===== config.mk =====
export PLATFORM = asap7
export DESIGN_NAME = div_unit
export DESIGN_NICKNAME = d
export VERILOG_FILES = /design/src/rtl/div_unit.sv
export SDC_FILE = /design/constraint.sdc
export NUM_CORES = 1
export LEC_CHECK = 0
export ABC_CLOCK_PERIOD_IN_PS = 770
export BUFFER_PORTS_ARGS = -buffer_cell BUFx2_ASAP7_75t_R
export CORE_AREA = 1 1 21.5 23.8
export CORNER = TC
export DETAILED_ROUTE_END_ITERATION = 16
export DIE_AREA = 0 0 22.5 24.8
export REMOVE_ABC_BUFFERS = 1
export SYNTH_ARGS = -nofsm -noshare
export SYNTH_HDL_FRONTEND = slang
export SYNTH_SLANG_ARGS = --single-unit

===== constraint.sdc =====
# times in ps, capacitances in fF
create_clock -name clk -period 770 [get_ports clk]
set_clock_uncertainty 10 [all_clocks]
set_input_delay 77 -clock clk [delete_from_list [all_inputs] [get_ports clk]]
set_output_delay 77 -clock clk [all_outputs]
set_load 10 [all_outputs]

===== src/rtl/div_unit.sv =====
// Iterative restoring divider for DIV/DIVU in byte (16/8) and word (32/16) forms.
// One quotient bit per cycle; signed operands are divided as magnitudes and fixed up afterwards.
module div_unit #(
    parameter int EXTRA_WAIT = 0
) (
    input  logic        clk,
    input  logic        reset_n,
    input  logic        start,
    input  logic        is_signed,
    input  logic        wide,
    input  logic [31:0] dividend,
    input  logic [15:0] divisor,
    output logic        busy,
    output logic        done,
    output logic        div_error,
    output logic [15:0] quotient,
    output logic [15:0] remainder
);

    typedef enum logic [2:0] {
        S_IDLE,
        S_PREP,
        S_ITER,
        S_FIX,
        S_WAIT,
        S_DONE
    } state_t;

    localparam int WAIT_W = (EXTRA_WAIT > 1) ? $clog2(EXTRA_WAIT + 1) : 1;
    localparam logic [WAIT_W-1:0] WAIT_LOAD = WAIT_W'(EXTRA_WAIT);

    state_t             state;
    logic [31:0]        dvd_q;
    logic [15:0]        dvs_q;
    logic               signed_q;
    logic               wide_q;
    logic [15:0]        div_mag_q;
    logic [15:0]        rem_q;
    logic [15:0]        quo_q;
    logic [4:0]         count;
    logic [WAIT_W-1:0]  wait_cnt;
    logic               q_neg;
    logic               r_neg;
    logic               err_q;
    logic [15:0]        fin_q;
    logic [15:0]        fin_r;

    logic               dvd_neg;
    logic               dvs_neg;
    logic [31:0]        dvd_mag;
    logic [15:0]        dvs_mag;
    logic [15:0]        hi_mag;
    logic [15:0]        lo_init;
    logic               prep_err;
    logic [16:0]        rem_shift;
    logic               trial_ok;
    logic [15:0]        trial;
    logic               range_err;
    logic [15:0]        q_fix;
    logic [15:0]        r_fix;

    // Byte mode reuses the word datapath: the high byte sits zero-extended in the
    // partial remainder and the low byte is left-aligned so it shifts out after 8 steps.
    always_comb begin
        dvd_neg = signed_q & (wide_q ? dvd_q[31] : dvd_q[15]);
        dvs_neg = signed_q & (wide_q ? dvs_q[15] : dvs_q[7]);
        if (wide_q) begin
            dvd_mag = dvd_neg ? (32'h0 - dvd_q) : dvd_q;
            dvs_mag = dvs_neg ? (16'h0 - dvs_q) : dvs_q;
            hi_mag  = dvd_mag[31:16];
            lo_init = dvd_mag[15:0];
        end else begin
            dvd_mag = {16'h0, (dvd_neg ? (16'h0 - dvd_q[15:0]) : dvd_q[15:0])};
            dvs_mag = {8'h0, (dvs_neg ? (8'h0 - dvs_q[7:0]) : dvs_q[7:0])};
            hi_mag  = {8'h0, dvd_mag[15:8]};
            lo_init = {dvd_mag[7:0], 8'h0};
        end
        prep_err = (dvs_mag == 16'h0) || (hi_mag >= dvs_mag);

        rem_shift = {rem_q, quo_q[15]};
        trial_ok  = rem_shift >= {1'b0, div_mag_q};
        trial     = 16'(rem_shift - {1'b0, div_mag_q});

        range_err = signed_q & (wide_q ? quo_q[15] : quo_q[7]);
        q_fix     = q_neg ? (16'h0 - quo_q) : quo_q;
        r_fix     = r_neg ? (16'h0 - rem_q) : rem_q;
        if (!wide_q) begin
            q_fix = {8'h0, q_fix[7:0]};
            r_fix = {8'h0, r_fix[7:0]};
        end
    end

    always_ff @(posedge clk or negedge reset_n) begin
        if (!reset_n) begin
            state     <= S_IDLE;
            busy      <= 1'b0;
            done      <= 1'b0;
            div_error <= 1'b0;
            quotient  <= 16'h0;
            remainder <= 16'h0;
            dvd_q     <= 32'h0;
            dvs_q     <= 16'h0;
            signed_q  <= 1'b0;
            wide_q    <= 1'b0;
            div_mag_q <= 16'h0;
            rem_q     <= 16'h0;
            quo_q     <= 16'h0;
            count     <= 5'd0;
            wait_cnt  <= '0;
            q_neg     <= 1'b0;
            r_neg     <= 1'b0;
            err_q     <= 1'b0;
            fin_q     <= 16'h0;
            fin_r     <= 16'h0;
        end else begin
            case (state)
                S_IDLE: begin
                    if (start) begin
                        dvd_q    <= dividend;
                        dvs_q    <= divisor;
                        signed_q <= is_signed;
                        wide_q   <= wide;
                        busy     <= 1'b1;
                        state    <= S_PREP;
                    end
                end
                S_PREP: begin
                    div_mag_q <= dvs_mag;
                    rem_q     <= hi_mag;
                    quo_q     <= lo_init;
                    q_neg     <= dvd_neg ^ dvs_neg;
                    r_neg     <= dvd_neg;
                    count     <= wide_q ? 5'd16 : 5'd8;
                    if (prep_err) begin
                        done      <= 1'b1;
                        div_error <= 1'b1;
                        state     <= S_DONE;
                    end else begin
                        state <= S_ITER;
                    end
                end
                S_ITER: begin
                    if (trial_ok) begin
                        rem_q <= trial;
                        quo_q <= {quo_q[14:0], 1'b1};
                    end else begin
                        rem_q <= rem_shift[15:0];
                        quo_q <= {quo_q[14:0], 1'b0};
                    end
                    count <= count - 5'd1;
                    if (count == 5'd1) begin
                        state <= S_FIX;
                    end
                end
                S_FIX: begin
                    fin_q <= q_fix;
                    fin_r <= r_fix;
                    err_q <= range_err;
                    if (EXTRA_WAIT > 0) begin
                        wait_cnt <= WAIT_LOAD;
                        state    <= S_WAIT;
                    end else begin
                        done      <= 1'b1;
                        div_error <= range_err;
                        if (!range_err) begin
                            quotient  <= q_fix;
                            remainder <= r_fix;
                        end
                        state <= S_DONE;
                    end
                end
                S_WAIT: begin
                    if (wait_cnt == WAIT_W'(1)) begin
                        done      <= 1'b1;
                        div_error <= err_q;
                        if (!err_q) begin
                            quotient  <= fin_q;
                            remainder <= fin_r;
                        end
                        state <= S_DONE;
                    end else begin
                        wait_cnt <= wait_cnt - WAIT_W'(1);
                    end
                end
                S_DONE: begin
                    done  <= 1'b0;
                    busy  <= 1'b0;
                    state <= S_IDLE;
                end
                default: begin
                    state <= S_IDLE;
                end
            endcase
        end
    end

endmodule


==> impl_metrics.toml <==
[run_status]
status = "complete, no violations"

[floorplanning]
core_um2 = 464
initial_core_util = 0.374
fp.dieW_um = 22.5
fp.dieArea_um2 = 558
io_pins = 88
num_rows = 84
die_y_um = 24.8

[clock_network]
ctsResizeCount = 0
clkSinkCount = 177
cts_buffer_depth = 2
clock_latency_ps = 83
cts_buffers = 17
cts_tree = "done"
cts_setup_buffers = 0
htree_levels = 4
clock-root-buffer = "BUFx8"
clkTransAtPathRegs_ps = 15

[yosys]
seq_area_frac_synth = 0.387
synth_warnings = 1
synth-async-reset-ratio = 1.00
yosys_most_used_dff = "DFFASRHQNx1"
synthCells = 1236
netlist_top_cells_area = "DFFASRHQNx1 39%, AO21x1 7.7%, XNOR2x2 5.7%"
syn_area_um2 = 173
ys_ff_latch = 177
syn_avg_cell_area_um2 = 0.140
synth_top_area_frac = 0.387
yosys.cell_types.count = 48
synth_top_area_cell = "DFFASRHQNx1"

[global_routing]
grt_max_degree = 73
grt_pass1_wl_mm = 5.60
overflow = 0
grt_pass1_vias = 10500
grt_usage = 0.0774

[setup_path]
start_kind = "flop"
cpMaxStageDelayCell = "DFFASRHQNx1"
endpoint_kind = "flop"
critPathMaxFanout = 19
required_ps = 832
r2r_start = "quo_q[15]"
crit_chain = "AND2x2 > FAx1 > INVx1 > FAx1 > INVx1 > MAJx2 > AO221x1 > AO222x2 > AO21x1 > OR5x1 > NAND3x2 > AND2x2 > XNOR2x2 > AO222x2"
rrSetupSlack_ps = 173
slowest_delay_ps = 78
cp.arrival_ps = 658
setup.worst_path.start = "quo_q[15]"
worstSetupPathType = "flop to flop"

[placement]
placedCellCount = 1590
io_buffers = 87
hpwl_mm = 2.66
gp_congestion = 0.573

[timing]
period_share = 0.775
worst_slew_pin_slew_ps = 243
whs_ps = 4.48
maxSlewViolCount = 0
setup_violations = 0
timing.fmax_ghz = 1.68
rsz0062_at_grt = "false"
min_period_ps = 597
hold_violations = 0
timing.slew.headroom = 0.241

[final_layout]
layout_common_cells = "177 x DFFASRHQNx1, 177 x TIEHIx1, 153 x AO21x1, 106 x INVx1, 91 x BUFx2"
nets = 1502
n_antenna_cell = 0
finalNonFillerCells = 1627
drive_gt1_frac = 0.288
area_growth_pct = 12.0
final.fill_count = 2399

[routing]
vias = 11900
drt_first_pass_iters = 4
drc = 0
drt_iter0_drc = 389
postRouteAntennaNets = 0
post_drt_wl_per_cell_um = 2.18
routed_wl_mm = 3.55
viasPerCell = 7.29

[power_and_ir_drop]
vdd_drop_max_v = 0.00348
p_total_mw = 2.38
power.density_nw_per_um2 = 12200
p_leak_nw = 128

[hold_path]
worstHoldStart = "dividend[28]"
hold_class = "primary input to flop"

[run]
cap_violations = 0
==> per-stage QoR <==
| step | worst slack (ps) | util | cell area, µm² | TNS (ps) |
|---|---|---|---|---|
| after floorplan | -68.8 | - | 174 | -294 |
| after global placement | 180 | 0.402 | 187 | 0 |
| after detailed placement | 179 | 0.402 | 187 | 0 |
| after CTS | 174 | 0.418 | 194 | 0 |
| after global routing | 157 | 0.418 | 194 | 0 |
| final | 173 | 0.418 | 194 | 0 |
==> repair_timing <==
action | CTS | global route
endpoints found under the setup margin | 0 | 0
hold buffers | 1 | 4
hold endpoints to repair | 7 | 4
==> critical path: cells and delay by family (launching register included) <==
kind | cells | cell delay [ps]
buffers and inverters | 2 | 43
adders and majority gates | 3 | 79
AOI/OAI and AO/OA | 4 | 165
and+or+nand+nor | 4 | 177
DFF | 1 | 78
xor gates and xnor gates | 1 | 34
==> where the power goes <==
part,internal [mW],switching (mW)
Clock,0.178,0.117
Sequential,0.455,0.175
Combinational,0.716,0.736
==> cell families after synthesis <==
logic type | after synthesis | share of synthesized area
flip-flops | 177 | 0.387
adder cells (fa/ha/maj) | 15 | 0.0126
other | 1 | 0.000252
AND/OR/NAND/NOR | 396 | 0.217
AO/OA/AOI/OAI | 364 | 0.235
XOR/XNOR | 89 | 0.0824
buffers and inverters | 194 | 0.0663
==> cell usage after synthesis (all sizes together) (2+ instances only) <==
cell type  instances
NAND2             60
FA                 3
AOI22              3
XNOR2             62
AO211              2
OA222              3
AO221             20
OA31               2
MAJ               12
OR4                6
AND5              22
INV              107
AO32               4
OA21              34
AOI211             3
AO21             156
AO222              3
DFFASRHQN        177
NAND3              5
NOR2              85
AND3              45
AO22               4
OA221              2
XOR2              27
NOR3               5
OA211             41
OR2               16
OR3               58
OAI21             26
BUF               87
AND2              63
OAI22              8
AO31               9
AND4              25
OR5                6
AOI21             43
==> metal layers <==
metal	GRT usage	share of wire	up-vias	wire (µm)
M2	0.196	0.42	6702	1500
M5	0.0186	0.019	2	69
M6	0	0	0	0
M7	0	0	-	0
M4	0.0166	0.071	63	251
M1	-	-	4537	-
M3	0.148	0.49	550	1730
==> layout make-up <==
class / instances / area, µm² / share of cell area
Clock buffer: 22 / 6.27 / 0.0323
Clock inverter: 10 / 0.875 / 0.00450
Inverter: 107 / 4.69 / 0.0242
Multi-Input combinational cell: 864 / 94.8 / 0.488
Sequential cell: 177 / 67.1 / 0.345
Tap cell: 168 / 4.90 / 0.0252
Tie cell: 177 / 7.74 / 0.0399
Timing Repair Buffer: 102 / 7.80 / 0.0402
==> state kept, by name, summed over array words and instances (netlist names) <==
register / count
busy: 1
count: 5
div_error: 1
div_mag_q: 16
done: 1
dvd_q: 32
dvs_q: 16
err_q: 1
fin_q: 16
fin_r: 16
q_neg: 1
quo_q: 16
quotient: 16
r_neg: 1
rem_q: 16
remainder: 16
signed_q: 1
state: 3
wait_cnt: 1
wide_q: 1
==> worst paths after layout <==
kind / to / cells past startpoint
min in group asynchronous: dvd_q[10] / 2
min: dvd_q[28] / 2
max: rem_q[12] / 14
max reg2reg: rem_q[12] / 14
min reg2reg: fin_q[13] / 1
max in group asynchronous: remainder[8] / 3
Power figures use the tool's default switching activity.
